This design was run with modified .lib files in place of the original ASAP7 PDK's. Gate delays, capacitances and power were changed (see the excerpt below), so these are not the results of the original ASAP7. The PDK's .lef, .gds and wire RC files are unchanged.

**config.mk**
```make
export PLATFORM = asap7
export DESIGN_NAME = winograd_conv7x3_flat
export DESIGN_NICKNAME = d
export VERILOG_FILES = /design/src/rtl/winograd_conv7x3_if.sv /design/src/rtl/winograd_conv7x3.sv /design/src/flat_wrapper.sv
export SDC_FILE = /design/constraint.sdc
export NUM_CORES = 1
export LEC_CHECK = 0
export BUFFER_PORTS_ARGS = -buffer_cell BUFx2_ASAP7_75t_R
export CAP_MARGIN = 20
export CORE_MARGIN = 1.5
export CORE_UTILIZATION = 30
export CORNER = TC
export CTS_CLUSTER_DIAMETER = 30
export DETAILED_ROUTE_END_ITERATION = 8
export HOLD_SLACK_MARGIN = 10.0
export PLACE_DENSITY = 0.51
export SYNTH_ARGS = -nofsm -noshare
export SYNTH_HDL_FRONTEND = slang
export SYNTH_SLANG_ARGS = --single-unit
export TC_NLDM_LIB_FILES = /design/modified/asap7sc7p5t_AO_RVT_TT_nldm_211120.lib /design/modified/asap7sc7p5t_INVBUF_RVT_TT_nldm_220122.lib /design/modified/asap7sc7p5t_OA_RVT_TT_nldm_211120.lib /design/modified/asap7sc7p5t_SIMPLE_RVT_TT_nldm_211120.lib /design/modified/asap7sc7p5t_SEQ_RVT_TT_nldm_220123.lib
export TNS_END_PERCENT = 10
```
**constraint.sdc**
```tcl
# times in ps, capacitances in fF
create_clock -name clk -period 680 [get_ports clk]
set_clock_uncertainty 10 [all_clocks]
set_input_delay 136 -clock clk [delete_from_list [all_inputs] [get_ports clk]]
set_output_delay 136 -clock clk [all_outputs]
set_load 5 [all_outputs]
```
**src/rtl/winograd_conv7x3_if.sv**
```systemverilog
`default_nettype none
// ============================================================================
// Module      : winograd_conv7x3_if
// Description : Tile/result bus for the winograd_conv7x3 engine. The master
//               (tile buffer side) drives the 9-sample tile D; the slave
//               (convolution engine) drives the 7-element result Z.
//               d0 sits in the MSB field of D, y0 in the MSB field of Z.
// Revision    : 1.0 - initial release
// ============================================================================
interface winograd_conv7x3_if #(
    parameter int DW = 10
);
    logic [9*DW-1:0] D;
    logic [7*DW-1:0] Z;

    modport master (output D, input Z);
    modport slave  (input D, output Z);
endinterface
`default_nettype wire

```
**src/rtl/winograd_conv7x3.sv**
```systemverilog
`default_nettype none
// ============================================================================
// Module      : winograd_conv7x3
// Description : Pipelined 1-D "valid" convolution of a 9-sample signed tile
//               with a compile-time 3-tap kernel (F(7,3) tile geometry):
//                   y_i = G0*d_i + G1*d_(i+1) + G2*d_(i+2), i = 0..6
//               Three register stages: tile capture, tap products, result.
//               One tile per clock, no handshake, synchronous active-high rst.
//               Build option: define WC_SAT_EN to saturate each y_i to the
//               DW-bit signed range instead of wrapping mod 2^DW.
// Revision    : 1.0 - initial release
// ============================================================================
module winograd_conv7x3 #(
    parameter int DW = 10,
    parameter int G0 = 1,
    parameter int G1 = 2,
    parameter int G2 = 1
) (
    input  wire logic               clk,
    input  wire logic               rst,
    winograd_conv7x3_if.slave       bus
);

    // Internal precision: |tap| <= 15 needs 4 magnitude bits per product and
    // the three-term sum needs 2 more, so DW+6 never overflows.
    localparam int PW = DW + 6;

    localparam logic signed [PW-1:0] c_G0 = PW'(G0);
    localparam logic signed [PW-1:0] c_G1 = PW'(G1);
    localparam logic signed [PW-1:0] c_G2 = PW'(G2);

`ifdef WC_SAT_EN
    localparam logic signed [PW-1:0] c_MAX = PW'((2 ** (DW - 1)) - 1);
    localparam logic signed [PW-1:0] c_MIN = PW'(-(2 ** (DW - 1)));
`endif

    logic signed [DW-1:0] r_d  [9];
    logic signed [PW-1:0] r_p0 [7];
    logic signed [PW-1:0] r_p1 [7];
    logic signed [PW-1:0] r_p2 [7];
    logic        [7*DW-1:0] r_z;
    logic        [DW-1:0]   w_y  [7];

    // Stage 1: capture the incoming tile, unpacking d0 from the MSB field.
    always_ff @(posedge clk) begin
        for (int k = 0; k < 9; k++) begin
            if (rst) begin
                r_d[k] <= '0;
            end else begin
                r_d[k] <= bus.D[(8-k)*DW +: DW];
            end
        end
    end

    // Stage 2: register the three sign-extended tap products of each output.
    always_ff @(posedge clk) begin
        for (int i = 0; i < 7; i++) begin
            if (rst) begin
                r_p0[i] <= '0;
                r_p1[i] <= '0;
                r_p2[i] <= '0;
            end else begin
                r_p0[i] <= PW'(r_d[i])   * c_G0;
                r_p1[i] <= PW'(r_d[i+1]) * c_G1;
                r_p2[i] <= PW'(r_d[i+2]) * c_G2;
            end
        end
    end

    // Full-precision sum of the products, reduced to DW bits.
    generate
        for (genvar gi = 0; gi < 7; gi++) begin : g_out
`ifdef WC_SAT_EN
            logic signed [PW-1:0] w_sum;
            assign w_sum   = r_p0[gi] + r_p1[gi] + r_p2[gi];
            assign w_y[gi] = (w_sum > c_MAX) ? DW'(c_MAX) :
                             (w_sum < c_MIN) ? DW'(c_MIN) :
                                               w_sum[DW-1:0];
`else
            assign w_y[gi] = DW'(r_p0[gi] + r_p1[gi] + r_p2[gi]);
`endif
        end
    endgenerate

    // Stage 3: register the results, y0 into the MSB field of Z.
    always_ff @(posedge clk) begin
        if (rst) begin
            r_z <= '0;
        end else begin
            for (int i = 0; i < 7; i++) begin
                r_z[(6-i)*DW +: DW] <= w_y[i];
            end
        end
    end

    assign bus.Z = r_z;

endmodule
`default_nettype wire

```
**src/flat_wrapper.sv**
```systemverilog
// flat-port wrapper written by rule: the top's interface ports become plain ports
module winograd_conv7x3_flat 
#(
    parameter int DW = 10,
    parameter int G0 = 1,
    parameter int G1 = 2,
    parameter int G2 = 1
)
  (clk, rst, bus_D, bus_Z);
  winograd_conv7x3_if #(.DW(DW)) bus_i ();
  input  wire logic clk;
  input  wire logic rst;
  input wire logic [$bits(bus_i.D)-1:0] bus_D;
  output wire logic [$bits(bus_i.Z)-1:0] bus_Z;
  assign bus_i.D = bus_D;
  assign bus_Z = bus_i.Z;
  winograd_conv7x3 #(.DW(DW), .G0(G0), .G1(G1), .G2(G2)) u_core (.clk(clk), .rst(rst), .bus(bus_i));
endmodule
```
**asap7_excerpts/config.mk**
```make
# Some lines of asap7/config.mk
# A value set with ?= is a default, which the design's own settings replace.
export DONT_USE_CELLS          = *x1p*_ASAP7* *xp*_ASAP7*
export DONT_USE_CELLS          += SDF* ICG*
export IO_PLACER_H             ?= M4
export IO_PLACER_V             ?= M5
export PLACE_DENSITY ?= 0.60
export MIN_ROUTING_LAYER       ?= M2
export MIN_CLK_ROUTING_LAYER   ?= M4
export MAX_ROUTING_LAYER       ?= M7
```
**asap7_excerpts/tech.lef**
```lef
# Some lines of asap7/lef/asap7_tech_1x_201209.lef
LAYER M1
  TYPE ROUTING ;
  DIRECTION VERTICAL ;
  PITCH 0.036 ;
  WIDTH 0.018 ;
END M1
LAYER M2
  TYPE ROUTING ;
  DIRECTION HORIZONTAL ;
  WIDTH 0.018 ;
  PITCH 0.045 0.036 ;
END M2
LAYER M3
  TYPE ROUTING ;
  DIRECTION VERTICAL ;
  PITCH 0.036 ;
  WIDTH 0.018 ;
END M3
LAYER M4
  TYPE ROUTING ;
  DIRECTION HORIZONTAL ;
  PITCH 0.048 ;
  WIDTH 0.024 ;
END M4
LAYER M5
  TYPE ROUTING ;
  DIRECTION VERTICAL ;
  PITCH 0.048 ;
  WIDTH 0.024 ;
END M5
LAYER M6
  TYPE ROUTING ;
  DIRECTION HORIZONTAL ;
  PITCH 0.064 ;
  WIDTH 0.032 ;
END M6
LAYER M7
  TYPE ROUTING ;
  DIRECTION VERTICAL ;
  PITCH 0.064 ;
  WIDTH 0.032 ;
  TYPE ROUTING ;
  DIRECTION VERTICAL ;
END M7
# Some lines of asap7/lef/asap7sc7p5t_28_R_1x_220121a.lef
SITE asap7sc7p5t
  CLASS CORE ;
  SIZE 0.054 BY 0.270 ;
END asap7sc7p5t
```
**asap7_excerpts/setRC.tcl**
```tcl
# Some lines of asap7/setRC.tcl
# Resistance in kohm and capacitance in fF, per um of wire. Final timing uses extracted values instead.
set_layer_rc -layer M2 -resistance 4.62311E-02 -capacitance 1.84542E-01
set_layer_rc -layer M3 -resistance 3.63251E-02 -capacitance 1.53955E-01
set_layer_rc -layer M4 -resistance 2.03083E-02 -capacitance 1.89434E-01
set_layer_rc -layer M5 -resistance 1.93005E-02 -capacitance 1.71593E-01
set_layer_rc -layer M6 -resistance 1.18619E-02 -capacitance 1.76146E-01
set_layer_rc -layer M7 -resistance 1.25311E-02 -capacitance 1.47030E-01
set_wire_rc -signal -resistance 3.23151E-02 -capacitance 1.73323E-01
set_wire_rc -clock -resistance 5.13971E-02 -capacitance 1.44549E-01
```
**asap7_excerpts/modified/cells.lib**
```liberty
/* modified .lib (not the original values) */
/* Excerpt of the modified library that the flow read. It holds, for a selection of cell families,
   the type with the most instances after synthesis (run 1). It also covers part of the worst setup
   path after synthesis (run 1). Delay tables are given for some arcs of that path, cut to the rows
   and columns near its slews and loads. Where several tables fit an arc's edges, the slowest sets
   its delay; tables that set no delay on this path are left out. The other tables are samples, cut
   to their first index points. Units and nominal conditions, the same in each file, are given once.
   Everything else is left out. */
/* /design/modified/asap7sc7p5t_AO_RVT_TT_nldm_211120.lib (modified) */
library (asap7sc7p5t_AO_RVT_TT_nldm_211120) {
  delay_model : table_lookup;
  capacitive_load_unit (1,ff);
  leakage_power_unit : "1pW";
  time_unit : "1ps";
  voltage_unit : "1V";
  input_threshold_pct_fall : 50;
  input_threshold_pct_rise : 50;
  nom_voltage : 0.7;
  output_threshold_pct_fall : 50;
  output_threshold_pct_rise : 50;
  slew_lower_threshold_pct_fall : 10;
  slew_lower_threshold_pct_rise : 10;
  slew_upper_threshold_pct_fall : 90;
  slew_upper_threshold_pct_rise : 90;
  lu_table_template (delay_template_7x7_x1) {
    variable_1 : input_net_transition;
    variable_2 : total_output_net_capacitance;
  }
  cell (AO221x1_ASAP7_75t_R) {
    area : 0.1458;
    pin (Y) {
      direction : output;
      function : "(A1 * A2) + (B1 * B2) + (C)";
      timing () {
        related_pin : "B2";
        timing_sense : positive_unate;
        timing_type : combinational;
        when : "(A1 * !A2 * B1 * !C)";
        cell_rise (delay_template_7x7_x1) {
          index_1 ("10, 20");
          index_2 ("1.44, 2.88");
          values ( \
            "38.8871, 47.9296", \
            "41.9661, 51.0271" \
          );
        }
      }
    }
    pin (A1) {
      direction : input;
      capacitance : 0.566292;
    }
    pin (A2) {
      direction : input;
      capacitance : 0.525127;
    }
    pin (B1) {
      direction : input;
      capacitance : 0.621403;
    }
    pin (B2) {
      direction : input;
      capacitance : 0.581945;
    }
    pin (C) {
      direction : input;
      capacitance : 0.57799;
    }
  }
  cell (AOI21x1_ASAP7_75t_R) {
    area : 0.11664;
    leakage_power () {
      value : 69.8275;
    }
    pin (Y) {
      direction : output;
      function : "(!A1 * !B) + (!A2 * !B)";
    }
    pin (A1) {
      direction : input;
      capacitance : 1.33502;
    }
    pin (A2) {
      direction : input;
      capacitance : 1.15595;
    }
    pin (B) {
      direction : input;
      capacitance : 1.36124;
    }
  }
}
/* /design/modified/asap7sc7p5t_INVBUF_RVT_TT_nldm_220122.lib (modified) */
library (asap7sc7p5t_INVBUF_RVT_TT_nldm_211120) {
  lu_table_template (delay_template_7x7_x1) {
    variable_1 : input_net_transition;
    variable_2 : total_output_net_capacitance;
  }
  cell (BUFx2_ASAP7_75t_R) {
    area : 0.0729;
    leakage_power () {
      value : 50.4776;
    }
    pin (Y) {
      direction : output;
      function : "A";
      timing () {
        related_pin : "A";
        timing_sense : positive_unate;
        timing_type : combinational;
        cell_rise (delay_template_7x7_x1) {
          index_1 ("5, 10");
          index_2 ("1.44, 2.88, 5.76");
          values ( \
            "27.9367, 33.4064, 43.2626", \
            "30.8693, 36.224, 46.2609" \
          );
        }
      }
    }
    pin (A) {
      direction : input;
      capacitance : 0.715934;
    }
  }
  cell (INVx1_ASAP7_75t_R) {
    area : 0.04374;
    leakage_power () {
      value : 17.394;
    }
    pin (Y) {
      direction : output;
      function : "!A";
      timing () {
        related_pin : "A";
        timing_sense : negative_unate;
        timing_type : combinational;
        cell_rise (delay_template_7x7_x1) {
          index_1 ("10, 20, 40, 80, 160, 320");
          index_2 ("0.72, 1.44, 2.88, 5.76");
          values ( \
            "12.0051, 16.0299, 23.8918, 39.6584", \
            "15.9986, 21.0707, 29.2071, 44.7914", \
            "21.6521, 28.5641, 38.9658, 55.1474", \
            "29.0956, 38.8102, 53.4622, 74.961", \
            "39.42, 52.8605, 73.2242, 103.184", \
            "53.6022, 71.8188, 99.7174, 141.936" \
          );
        }
      }
    }
    pin (A) {
      direction : input;
      capacitance : 0.638526;
    }
  }
}
/* /design/modified/asap7sc7p5t_OA_RVT_TT_nldm_211120.lib (modified) */
library (asap7sc7p5t_OA_RVT_TT_nldm_211120) {
  lu_table_template (delay_template_7x7_x1) {
    variable_1 : input_net_transition;
    variable_2 : total_output_net_capacitance;
  }
  cell (OA21x2_ASAP7_75t_R) {
    area : 0.10206;
    leakage_power () {
      value : 122.697;
    }
    pin (Y) {
      direction : output;
      function : "(A1 * B) + (A2 * B)";
      timing () {
        related_pin : "A1";
        timing_sense : positive_unate;
        timing_type : combinational;
        cell_rise (delay_template_7x7_x1) {
          index_1 ("5, 10, 20, 40");
          index_2 ("1.44, 2.88");
          values ( \
            "27.5557, 32.3736", \
            "29.5426, 34.3572", \
            "33.8672, 38.6087", \
            "41.1611, 46.0052" \
          );
        }
      }
    }
    pin (A1) {
      direction : input;
      capacitance : 0.504762;
    }
    pin (A2) {
      direction : input;
      capacitance : 0.532251;
    }
    pin (B) {
      direction : input;
      capacitance : 0.521115;
    }
  }
}
/* /design/modified/asap7sc7p5t_SIMPLE_RVT_TT_nldm_211120.lib (modified) */
library (asap7sc7p5t_SIMPLE_RVT_TT_nldm_211120) {
  lu_table_template (delay_template_7x7_x1) {
    variable_1 : input_net_transition;
    variable_2 : total_output_net_capacitance;
  }
  power_lut_template (power_template_7x7_x1) {
    variable_1 : input_transition_time;
    variable_2 : total_output_net_capacitance;
  }
  cell (AND2x2_ASAP7_75t_R) {
    area : 0.08748;
    leakage_power () {
      value : 82.3823;
    }
    pin (Y) {
      direction : output;
      function : "(A * B)";
      internal_power () {
        related_pin : "B";
        rise_power (power_template_7x7_x1) {
          index_1 ("5, 10, 20");
          index_2 ("1.44, 2.88, 5.76");
          values ( \
            "0.23463, 0.245252, 0.256129", \
            "0.230098, 0.240604, 0.25173", \
            "0.221935, 0.228032, 0.237735" \
          );
        }
      }
    }
    pin (A) {
      direction : input;
      capacitance : 0.565491;
    }
    pin (B) {
      direction : input;
      capacitance : 0.615797;
    }
  }
  cell (AND3x1_ASAP7_75t_R) {
    area : 0.08748;
    pin (Y) {
      direction : output;
      function : "(A * B * C)";
      timing () {
        related_pin : "A";
        timing_sense : positive_unate;
        timing_type : combinational;
        cell_rise (delay_template_7x7_x1) {
          index_1 ("10, 20, 40");
          index_2 ("0.72, 1.44");
          values ( \
            "27.6068, 32.1642", \
            "31.0175, 35.4438", \
            "36.8162, 41.3755" \
          );
        }
      }
    }
    pin (A) {
      direction : input;
      capacitance : 0.690013;
    }
    pin (B) {
      direction : input;
      capacitance : 0.647028;
    }
    pin (C) {
      direction : input;
      capacitance : 0.646179;
    }
  }
  cell (FAx1_ASAP7_75t_R) {
    area : 0.20412;
    leakage_power () {
      value : 89.1194;
    }
    pin (CON) {
      direction : output;
      function : "(!A * !B) + (!A * !CI) + (!B * !CI)";
      timing () {
        related_pin : "A";
        timing_sense : negative_unate;
        timing_type : combinational;
        when : "(B * !CI)";
        cell_rise (delay_template_7x7_x1) {
          index_1 ("20, 40, 80");
          index_2 ("0.72, 1.44, 2.88, 5.76");
          values ( \
            "22.9859, 28.5027, 39.4159, 61.1362", \
            "27.9507, 33.6877, 44.6589, 66.3504", \
            "35.1103, 42.0752, 54.4122, 76.358" \
          );
        }
      }
      internal_power () {
        related_pin : "CI";
        when : "(!A * B)";
        rise_power (power_template_7x7_x1) {
          index_1 ("5, 10");
          index_2 ("0.72, 1.44");
          values ( \
            "0.35812, 0.359511", \
            "0.355587, 0.356811" \
          );
        }
      }
    }
    pin (SN) {
      direction : output;
      function : "(A * B * !CI) + (A * !B * CI) + (!A * B * CI) + (!A * !B * !CI)";
    }
    pin (A) {
      direction : input;
      capacitance : 2.41159;
    }
    pin (B) {
      direction : input;
      capacitance : 2.63566;
    }
    pin (CI) {
      direction : input;
      capacitance : 1.97269;
    }
  }
  cell (NAND2x1_ASAP7_75t_R) {
    area : 0.08748;
    leakage_power () {
      value : 57.4784;
    }
    pin (Y) {
      direction : output;
      function : "(!A) + (!B)";
      timing () {
        related_pin : "A";
        timing_sense : negative_unate;
        timing_type : combinational;
        cell_rise (delay_template_7x7_x1) {
          index_1 ("5, 10, 20");
          index_2 ("0.72, 1.44");
          values ( \
            "14.3204, 18.411", \
            "16.6876, 20.9125", \
            "21.736, 25.8812" \
          );
        }
      }
    }
    pin (A) {
      direction : input;
      capacitance : 1.22783;
    }
    pin (B) {
      direction : input;
      capacitance : 1.22801;
    }
  }
  cell (NOR2x1_ASAP7_75t_R) {
    area : 0.08748;
    leakage_power () {
      value : 49.2377;
    }
    pin (Y) {
      direction : output;
      function : "(!A * !B)";
      timing () {
        related_pin : "A";
        timing_sense : negative_unate;
        timing_type : combinational;
        cell_rise (delay_template_7x7_x1) {
          index_1 ("5, 10");
          index_2 ("0.72, 1.44, 2.88");
          values ( \
            "9.97086, 12.985, 18.923", \
            "11.5862, 14.6242, 20.593" \
          );
        }
      }
    }
    pin (A) {
      direction : input;
      capacitance : 1.17159;
    }
    pin (B) {
      direction : input;
      capacitance : 1.1901;
    }
  }
  cell (OR2x2_ASAP7_75t_R) {
    area : 0.08748;
    leakage_power () {
      value : 54.067;
    }
    pin (Y) {
      direction : output;
      function : "(A) + (B)";
    }
    pin (A) {
      direction : input;
      capacitance : 0.486448;
    }
    pin (B) {
      direction : input;
      capacitance : 0.499933;
    }
  }
  cell (OR3x1_ASAP7_75t_R) {
    area : 0.08748;
    pin (Y) {
      direction : output;
      function : "(A) + (B) + (C)";
      timing () {
        related_pin : "C";
        timing_sense : positive_unate;
        timing_type : combinational;
        cell_fall (delay_template_7x7_x1) {
          index_1 ("20, 40, 80");
          index_2 ("0.72, 1.44");
          values ( \
            "45.4973, 50.7413", \
            "50.8816, 56.1773", \
            "58.5913, 64.112" \
          );
        }
      }
    }
    pin (A) {
      direction : input;
      capacitance : 0.567849;
    }
    pin (B) {
      direction : input;
      capacitance : 0.53094;
    }
    pin (C) {
      direction : input;
      capacitance : 0.531214;
    }
  }
  cell (XNOR2x2_ASAP7_75t_R) {
    area : 0.16038;
    leakage_power () {
      value : 118.269;
    }
    pin (Y) {
      direction : output;
      function : "(A * B) + (!A * !B)";
      timing () {
        related_pin : "A";
        timing_sense : positive_unate;
        timing_type : combinational;
        when : "B";
        cell_rise (delay_template_7x7_x1) {
          index_1 ("5, 10");
          index_2 ("1.44, 2.88, 5.76");
          values ( \
            "28.6004, 33.4272, 41.7162", \
            "30.1084, 34.9345, 43.2252" \
          );
        }
      }
    }
    pin (A) {
      direction : input;
      capacitance : 1.11855;
    }
    pin (B) {
      direction : input;
      capacitance : 1.0814;
    }
  }
}
/* /design/modified/asap7sc7p5t_SEQ_RVT_TT_nldm_220123.lib (modified) */
library (asap7sc7p5t_SEQ_RVT_TT_nldm_220123) {
  lu_table_template (delay_template_7x7) {
    variable_1 : input_net_transition;
    variable_2 : total_output_net_capacitance;
  }
  power_lut_template (passive_power_template_7x1) {
    variable_1 : input_transition_time;
  }
  cell (DFFHQNx1_ASAP7_75t_R) {
    area : 0.2916;
    leakage_power () {
      value : 96.4895;
    }
    pin (QN) {
      direction : output;
      function : "IQN";
      timing () {
        related_pin : "CLK";
        timing_sense : non_unate;
        timing_type : rising_edge;
        cell_fall (delay_template_7x7) {
          index_1 ("5, 10");
          index_2 ("2.88, 5.76, 11.52, 23.04");
          values ( \
            "90.7751, 109.912, 141.684, 200.439", \
            "93.452, 112.589, 144.354, 203.135" \
          );
        }
      }
    }
    pin (CLK) {
      direction : input;
      capacitance : 0.446252;
      internal_power () {
        when : "(!D * !QN)";
        fall_power (passive_power_template_7x1) {
          index_1 ("5, 10, 20");
          values ( \
            "0.659913, 0.655966, 0.649182" \
          );
        }
      }
    }
    pin (D) {
      direction : input;
      capacitance : 0.525293;
    }
    ff (IQN,IQNN) {
      clocked_on : "CLK";
      next_state : "!D";
    }
  }
}
```
(results with the modified .lib)
== Use of the excerpt's cells after synthesis (run 1) ==
{| class="wikitable"
|+ Instances and area
! library cell !! count !! total area (um^2)
|-
| DFFHQNx1 || 250 || 72.900
|-
| INVx1 || 200 || 8.748
|-
| AND2x2 || 136 || 11.897
|-
| NOR2x1 || 109 || 9.535
|-
| FAx1 || 69 || 14.084
|-
| XNOR2x2 || 46 || 7.377
|-
| NAND2x1 || 28 || 2.449
|-
| BUFx2 || 27 || 1.968
|-
| AND3x1 || 23 || 2.012
|-
| OR2x2 || 17 || 1.487
|-
| AOI21x1 || 16 || 1.866
|-
| OA21x2 || 15 || 1.531
|-
| OR3x1 || 11 || 0.962
|-
| AO221x1 || 7 || 1.021
|-
| types not in the excerpt (19) || 125 || 16.971
|-
| total || 1079 || 154.810
|}

== Worst setup path after synthesis (run 1), arc by arc ==
Ideal clock, no wire load.

* Path type: flip-flop to flip-flop
* Launch clock arrival: 0.0 ps

{| class="wikitable"
|+ Arcs
! library cell !! pins !! edges !! input slew (ps) !! load (fF) !! cell delay (ps) !! arrival at the output (ps)
|-
| DFFHQNx1 || CLK -> QN || rise -> fall || 0.0 || 6.46 || 111.1 || 111.1
|-
| INVx1 || A -> Y || fall -> rise || 88.5 || 2.63 || 53.0 || 164.1
|-
| FAx1 || B -> SN || rise -> fall || 61.7 || 1.67 || 69.3 || 233.4
|-
| OR3x1 || C -> Y || fall -> fall || 51.9 || 1.27 || 57.3 || 290.7
|-
| INVx1 || A -> Y || fall -> rise || 25.8 || 2.41 || 29.2 || 319.8
|-
| FAx1 || A -> CON || rise -> fall || 37.1 || 3.20 || 35.8 || 355.7
|-
| FAx1 || A -> CON || fall -> rise || 60.1 || 2.35 || 45.3 || 400.9
|-
| MAJx2 || C -> Y || rise -> rise || 70.0 || 1.27 || 34.0 || 435.0
|-
| AO221x1 || B2 -> Y || rise -> rise || 12.3 || 2.01 || 43.2 || 478.1
|-
| AND3x1 || A -> Y || rise -> rise || 35.4 || 0.50 || 34.1 || 512.2
|-
| OA21x2 || A1 -> Y || rise -> rise || 13.8 || 0.53 || 28.1 || 540.4
|}

* Arrival time: 540.4 ps
* Data required time: 638.7 ps
* Slack: 98.3 ps

(results with the modified .lib)
==> impl_metrics.ini, run 1 <==
[timing]
hold_violations = 0
rsz0062_at_grt = false
period_share = 0.877
slew_headroom = 0.268
tns_ps = 0
clock.fmax_mhz = 1680
setup_viol = 0
worst_pin_slew_ps = 234
period_minus_slack_ps = 596
drv_slew = 0

[synthesis]
syn_area_sq_um = 155
yosysSeqAreaShare = 0.471
yosysWarningCount = 4
synth_cell_types = 33
syn_inst = 1079
syn_area_per_cell_sq_um = 0.143
syn-num-nets = 1240
synth-seq-cells = 250

[drt]
vias = 8548
dr.pass1.iters = 3
drt_wl_total_microns = 2970
avgViaCountPerCell = 5.71
routedWlPerCell_microns = 1.98
antenna_left = 0
drc = 0
drt_first_iter_violations = 141

[cells_and_area]
layout-drive-gt1-share = 0.435
synthToLayoutAreaGrowth_pct = 17.2
diodes = 0
final_nets = 1485
instances_no_fill = 1496
fill_cells = 2384
final_cell_mix = BUFx2 (250), DFFHQNx1 (250), INVx1 (200)

[setup_path]
worstPathArrival_ps = 716
ff2ff_setup_slack_ps = 84
path_common_cell = FAx1
worstSetupStartpointType = flip-flop
critPathKind = reg -> reg
required_ps = 800
critical-path-slowest-cell = DFFHQNx1
cp_max_fo = 2
cp-end-kind = flip-flop
slowest_delay_ps = 106
crit_chain = INVx1 -> FAx1 -> OR3x1 -> INVx1 -> FAx1 -> FAx1 -> MAJx2 -> AO221x1 -> AND3x1 -> OA21x2

[die]
core_sq_um = 508
die_w_microns = 25.7
placementRows = 83
num_io_pins = 162
die-area_sq_um = 661
fp.dieH_microns = 25.7
start_util = 0.305

[grt]
grt_overflow = 0
grt_first_pass_wirelength_microns = 4550
grt_max_degree = 48
track_usage = 0.0541
grt_pass1_vias = 8408

[clock_tree]
clock_sinks = 250
htreeDepth = 1
post-cts-setup-buffer-count = 0
clockRootBuffer = BUFx8
cts.path.max_buffers = 3
cts_buffers = 12
clock_latency_ps = 152
clk_pin_slew_ps = 31
cts_tree = built

[place]
routabilityCongestion = 0.569
dp.cells = 1386
place_hpwl_microns = 2440
io_buffers = 161

[power_and_ir_drop]
p_leak_nw = 68.0
powerDensity_nw_per_um2 = 5950
ir_worst_vdd_uv = 2270

[flow_run]
cap_violations = 0

[outcome]
outcome = complete, no violations

[hold_path]
hold_path.class = in -> reg
[synth_stat cells (all sizes together)]
library cell / instances / area share
DFFHQN: 250 / 0.47
INV: 200 / 0.057
AND2: 137 / 0.078
NOR2: 110 / 0.063
FA: 69 / 0.091
XNOR2: 48 / 0.050
MAJ: 39 / 0.033
XOR2: 32 / 0.033
BUF: 31 / 0.016
NAND2: 28 / 0.016
AND3: 23 / 0.013
OR2: 18 / 0.011
AOI21: 16 / 0.012
OA21: 15 / 0.0099
AO21: 14 / 0.0079
OR3: 11 / 0.0062
OAI21: 10 / 0.0075
AO221: 7 / 0.0066
NAND3: 7 / 0.0073
OA211: 7 / 0.0053
AND4: 1 / 0.00066
AO211: 1 / 0.0015
AO22: 1 / 0.00085
AOI211: 1 / 0.0011
NOR3: 1 / 0.0010
OAI22: 1 / 0.00094
OR4: 1 / 0.00066
[critical path, delay by kind of cell, from the launching register on]
kind / cells / cell delay, ps
buffers and inverters: 2 / 87
AO/OA/AOI/OAI: 2 / 74
flip-flops: 1 / 106
AND/OR/NAND/NOR: 2 / 95
adder cells (fa/ha/maj): 4 / 204
[layer usage]
metal | GRT usage | wire length (microns)
M2 | 0.123 | 1250
M3 | 0.109 | 1410
M4 | 0.0121 | 167
M5 | 0.0191 | 149
M6 | 0 | 0
M7 | 0 | 0
[cell type report]
class / count / area, sq um / share of cell area
multi-input combinational: 598 / 70.7 / 0.390
timing repair buffer: 262 / 19.5 / 0.108
clock buffer: 16 / 4.08 / 0.0225
clock inverter: 4 / 0.539 / 0.00297
sequential: 250 / 72.9 / 0.402
tap: 166 / 4.84 / 0.0267
inverter: 200 / 8.79 / 0.0485
[flip-flops by register name (all words and copies together) (netlist names)]
name,flops
u_core.r_p0,10
u_core.r_p1,40
u_core.r_p2,40
u_core.bus.Z,70
u_core.r_d,90
[kinds of logic after synthesis]
| kind of cell | synth area share |
|---|---|
| xor gates and xnor gates | 0.0831 |
| and+or+nand+nor | 0.196 |
| adders and majority gates | 0.124 |
| AOI/OAI and AO/OA | 0.0537 |
| DFF | 0.471 |
| buffers and inverters | 0.0726 |
[path summary, 6_finish.rpt]
path | start | to | cells past startpoint
hold reg to reg | u_core.r_d[4][9] | u_core.r_p1[0][58] | 1
setup / recovery | u_core.r_p1[0][16] | u_core.bus.Z[68] | 10
hold / removal | bus_D[87] | u_core.r_d[0][7] | 3
setup reg to reg | u_core.r_p1[0][16] | u_core.bus.Z[68] | 10
[power by group]
part | switching [W] | leakage [nW] | total, W | internal, W
Clock | 0.000144 | 2.44 | 0.000320 | 0.000176
Sequential | 0.0000137 | 23.7 | 0.000541 | 0.000527
Combinational | 0.000104 | 41.8 | 0.000218 | 0.000114
Total | 0.000261 | 68.0 | 0.00108 | 0.000817
[through the flow]
stage | setup slack [ps] | util | hold WS [ps] | instance area [sq um] | total power (W)
floorplan | 98.3 | - | 64.1 | 155 | 0.000727
global placement | 88.6 | 0.335 | 64.3 | 170 | 0.000770
detailed placement | 85.6 | 0.335 | 64.4 | 170 | 0.000770
CTS | 85.1 | 0.357 | 20.1 | 181 | 0.00109
global route | 62.1 | 0.357 | 16.8 | 181 | 0.00111
finish | 83.8 | 0.357 | 25.1 | 181 | 0.00108
[timing repair]
action,in CTS,in global routing
endpoints found under the hold margin,90,0
hold buffers,90,0
resized for setup,0,0
Power figures use the tool's default switching activity.
==> inputs of run 2 (changes only) <==
--- a/config.mk
+++ b/config.mk
@@ -10,10 +10,10 @@
 export CORE_MARGIN = 1.5
 export CORE_UTILIZATION = 30
 export CORNER = TC
+export CTS_BUF_LIST = BUFx8_ASAP7_75t_R
 export CTS_CLUSTER_DIAMETER = 30
 export DETAILED_ROUTE_END_ITERATION = 8
 export HOLD_SLACK_MARGIN = 10.0
-export PLACE_DENSITY = 0.51
 export SYNTH_ARGS = -nofsm -noshare
 export SYNTH_HDL_FRONTEND = slang
 export SYNTH_SLANG_ARGS = --single-unit
(results with the modified .lib)
==> impl_metrics.ini, run 2 (synthesis results as in run 1) <==
[power_and_ir_drop]
p_leak_nw = 68.3
powerDensity_nw_per_um2 = 6100
ir_worst_vdd_uv = 2370
finalPower_w = 0.00111

[setup_path]
reg2reg_to = u_core.bus.Z[48]
reg2reg_depth = 10
critPathKind = reg -> reg
cp_max_fo = 2
worstPathArrival_ps = 718
worstReg2RegStart = u_core.r_p1[0][16]
crit_path_end = u_core.bus.Z[48]
worstSetupStartpointType = flip-flop
cp-end-kind = flip-flop
critPathLaunch = u_core.r_p1[0][16]
required_ps = 800
ff2ff_setup_slack_ps = 82

[grt]
track_usage = 0.0534
grt_max_degree = 60
grt_overflow = 0
grt_pass1_vias = 8596
grt_first_pass_wirelength_microns = 4530

[drt]
drt_first_iter_violations = 114
antenna_left = 0
route.m3.wl_microns = 1440
dr_wl_m4_microns = 172
top_layer = M5
m2_length_microns = 1130
routedWlPerCell_microns = 1.90
dr.pass1.iters = 4
avgViaCountPerCell = 5.65
vias = 8566
drc = 0
drt_wl_total_microns = 2880

[timing]
clock.fmax_mhz = 1670
hold_violations = 0
rsz0062_at_grt = false
drv_slew = 0
slew_headroom = 0.158
period_minus_slack_ps = 598
tns_ps = 0
setup_viol = 0
period_share = 0.880
worst_pin_slew_ps = 270

[hold_path]
hold_start = bus_D[41]
hold_path.class = in -> reg

[clock_tree]
cts.path.max_buffers = 3
cts_resized = 0
clockRootBuffer = BUFx8
cts_buffers = 22
clock_sinks = 250
clock_latency_ps = 153
post-cts-setup-buffer-count = 0
cts_tree = built
clk_pin_slew_ps = 30
htreeDepth = 1

[cells_and_area]
final_util = 0.359
final_nets = 1494
layout-drive-gt1-share = 0.440
diodes = 0
top_register = u_core.r_d
final_cell_mix = BUFx2 (250), DFFHQNx1 (250), INVx1 (203)
synthToLayoutAreaGrowth_pct = 17.9
largest_reg_flops = 90

[die]
num_io_pins = 162
start_util = 0.305
placementRows = 83
die-area_sq_um = 661
die_w_microns = 25.7
fp.dieH_microns = 25.7
core_sq_um = 508

[outcome]
outcome = complete, no violations

[flow_run]
cap_violations = 0

[place]
io_buffers = 161
routabilityCongestion = 0.546
place_hpwl_microns = 2390
## run 2: layout make-up
type	instances	area, sq um
Clock buffer	30	5.25
Fill cell	2344	326
Timing Repair Buffer	261	19.4
Multi-Input combinational cell	598	70.7
Tap cell	166	4.84
Clock inverter	10	0.627
Inverter	200	8.79
Sequential cell	250	72.9
## run 2: timing repair
action / in CTS / in global routing
hold buffers: 90 / 0
hold endpoints to repair: 90 / 0
endpoints found under the setup margin: 0 / 0
## run 2: worst min-delay path by stage
stage | cells after the start | to
floorplan | 1 | u_core.r_p0[0][0]
global placement | 1 | u_core.r_p2[1][37]
detailed placement | 1 | u_core.r_p0[0][0]
CTS | 3 | u_core.r_d[5][7]
global route | 3 | u_core.r_d[8][2]
finish | 3 | u_core.r_d[4][1]
## run 2: worst max-delay path, cell delays in order, from the launching register on
cell	delay (ps)
DFFHQNx1	107
INVx1	61
FAx1	79
OR3x1	60
INVx1	27
FAx1	40
FAx1	49
MAJx2	36
AO221x1	44
AND3x1	35
OA21x2	28
## run 2: routing by layer
metal,vias up,global-route usage
M1,3571,-
M2,4539,0.114
M3,312,0.112
M4,144,0.0148
M5,0,0.0186
M6,0,0
M7,-,0
## run 2: metrics by stage
| stage | worst slack (ps) | hold slack (ps) | cells | area [sq um] |
|---|---|---|---|---|
| final | 81.7 | 23.4 | 1515 | 183 |
| after global routing | 53.8 | 13.6 | 1515 | 183 |
| after CTS | 78.1 | 16.2 | 1515 | 183 |
| after detailed placement | 79.4 | 64.4 | 1385 | 170 |
| after global placement | 88.5 | 64.4 | 1385 | 170 |
| after floorplan | 98.3 | 64.1 | 1079 | 155 |
## run 2: power breakdown
part | total, W | switching [W] | internal, W
combinational | 0.000218 | 0.000104 | 0.000114
sequential | 0.000540 | 0.0000133 | 0.000527
clock | 0.000356 | 0.000144 | 0.000211
==> inputs of run 3 (changes only) <==
--- a/config.mk
+++ b/config.mk
@@ -10,9 +10,9 @@
 export CORE_MARGIN = 1.5
 export CORE_UTILIZATION = 30
 export CORNER = TC
-export CTS_BUF_LIST = BUFx8_ASAP7_75t_R
 export CTS_CLUSTER_DIAMETER = 30
 export DETAILED_ROUTE_END_ITERATION = 8
+export GPL_ROUTABILITY_DRIVEN = 1
 export HOLD_SLACK_MARGIN = 10.0
 export SYNTH_ARGS = -nofsm -noshare
 export SYNTH_HDL_FRONTEND = slang
(results with the modified .lib)
==> impl_metrics.ini, run 3 (synthesis results as in run 1) <==
[outcome]
outcome = complete, no violations

[power_and_ir_drop]
finalPower_w = 0.00107
pwr-share-clk = 0.293
seqPwrFrac = 0.504
intPower_w = 0.000810
p_leak_nw = 67.9
powerDensity_nw_per_um2 = 5920
switching_power_w = 0.000262
p_comb_frac = 0.203
ir_worst_vdd_uv = 2700
switching_share = 0.245

[timing]
period_minus_slack_ps = 598
clock.fmax_mhz = 1670
tns_ps = 0
setup_viol = 0
period_share = 0.880
drv_slew = 0
hold_violations = 0
worst_pin_slew_ps = 286
slew_headroom = 0.105
rsz0062_at_grt = false

[clock_tree]
cts_buffers = 12
postCtsHoldBufs = 90
clock_latency_ps = 147
cts.path.max_buffers = 3
clk_pin_slew_ps = 31
clockRootBuffer = BUFx8
cts_resized = 0
htreeDepth = 1
clock_sinks = 250
post-cts-setup-buffer-count = 0
cts_tree = built

[cells_and_area]
layout-drive-gt1-share = 0.434
multi_input_area_sq_um = 70.7
seq_area_sq_um = 72.9
diodes = 0
synthToLayoutAreaGrowth_pct = 17.0
top_register = u_core.r_d
fill_cells = 2328
final_cell_mix = BUFx2 (250), DFFHQNx1 (250), INVx1 (199)
largest_reg_flops = 90
final_nets = 1484

[grt]
grt_first_pass_wirelength_microns = 4470
track_usage = 0.0527
grt_pass1_vias = 8468
grt_overflow = 0
grt_max_degree = 60

[hold_path]
whs_endpoint = u_core.r_p1[0][29]
min_path_cells = 2
hold_start = rst
hold_path.class = in -> reg

[die]
die_w_microns = 25.7
die-area_sq_um = 661
fp.dieH_microns = 25.7
placementRows = 83
num_io_pins = 162
core_sq_um = 508
start_util = 0.305

[place]
routabilityCongestion = 0.546
place_hpwl_microns = 2390
io_buffers = 161

[setup_path]
required_ps = 798
worstReg2RegStart = u_core.r_p1[0][16]
cp-end-kind = flip-flop
reg2reg_to = u_core.bus.Z[48]
reg2reg_depth = 10
worstPathArrival_ps = 717
ff2ff_setup_slack_ps = 82
worstSetupStartpointType = flip-flop
cp_max_fo = 2
critPathKind = reg -> reg

[drt]
avgViaCountPerCell = 5.69
dr.pass1.iters = 4
vias = 8501
drt_first_iter_violations = 170
drt_wl_total_microns = 2850
antenna_left = 0
drc = 0
routedWlPerCell_microns = 1.91

[flow_run]
cap_violations = 0
-- run 3: area by class of cell --
type                            instances  share of cell area
Inverter                              200              0.0485
Timing Repair Buffer                  261               0.107
Clock inverter                          6             0.00427
Sequential cell                       250               0.402
Tap cell                              166              0.0267
Clock buffer                           13              0.0206
Multi-Input combinational cell        598               0.390
-- run 3: per-stage QoR --
| stage | instance area, sq um | util | hold slack, ps | cells | setup WS, ps |
|---|---|---|---|---|---|
| after floorplan | 155 | - | 64.1 | 1079 | 98.3 |
| after global placement | 170 | 0.335 | 64.4 | 1385 | 88.5 |
| after detailed placement | 170 | 0.335 | 64.4 | 1385 | 79.4 |
| after CTS | 181 | 0.356 | 19.7 | 1494 | 77.5 |
| after global routing | 181 | 0.356 | 17.0 | 1494 | 54.3 |
| final | 181 | 0.356 | 24.2 | 1494 | 81.5 |
-- run 3: worst max-delay path by stage --
| stage | depth (start not counted) | start | slack, ps | endpoint |
|---|---|---|---|---|
| floorplan | 10 | u_core.r_p2[0][48] | 98 | u_core.bus.Z[28] |
| global placement | 10 | u_core.r_p1[0][16] | 88 | u_core.bus.Z[68] |
| detailed placement | 10 | u_core.r_p1[0][16] | 79 | u_core.bus.Z[48] |
| CTS | 10 | u_core.r_p1[0][16] | 77 | u_core.bus.Z[48] |
| global route | 10 | u_core.r_p1[0][16] | 54 | u_core.bus.Z[48] |
| finish | 10 | u_core.r_p1[0][16] | 82 | u_core.bus.Z[48] |
-- run 3: routing by layer --
layer | wire (microns) | global-route usage
M2 | 1120 | 0.114
M3 | 1420 | 0.111
M7 | 0 | 0
M4 | 168 | 0.0132
M5 | 139 | 0.0174
M6 | 0 | 0
-- run 3: power groups by stage --
| stage | Sequential, W | Combinational [W] | Clock (W) |
|---|---|---|---|
| detailed placement | 0.000562 | 0.000208 | 0 |
| CTS | 0.000541 | 0.000220 | 0.000321 |
| global route | 0.000541 | 0.000228 | 0.000333 |
| floorplan | 0.000560 | 0.000167 | 0 |
| global placement | 0.000562 | 0.000207 | 0 |
| finish | 0.000540 | 0.000218 | 0.000315 |
-- run 3: worst max-delay path: stages (launching register included) --
cell and delay (ps):
DFFHQNx1 107, INVx1 61, FAx1 79, OR3x1 60, INVx1 27, FAx1 40, FAx1 49, MAJx2 36
AO221x1 44, AND3x1 35, OA21x2 29
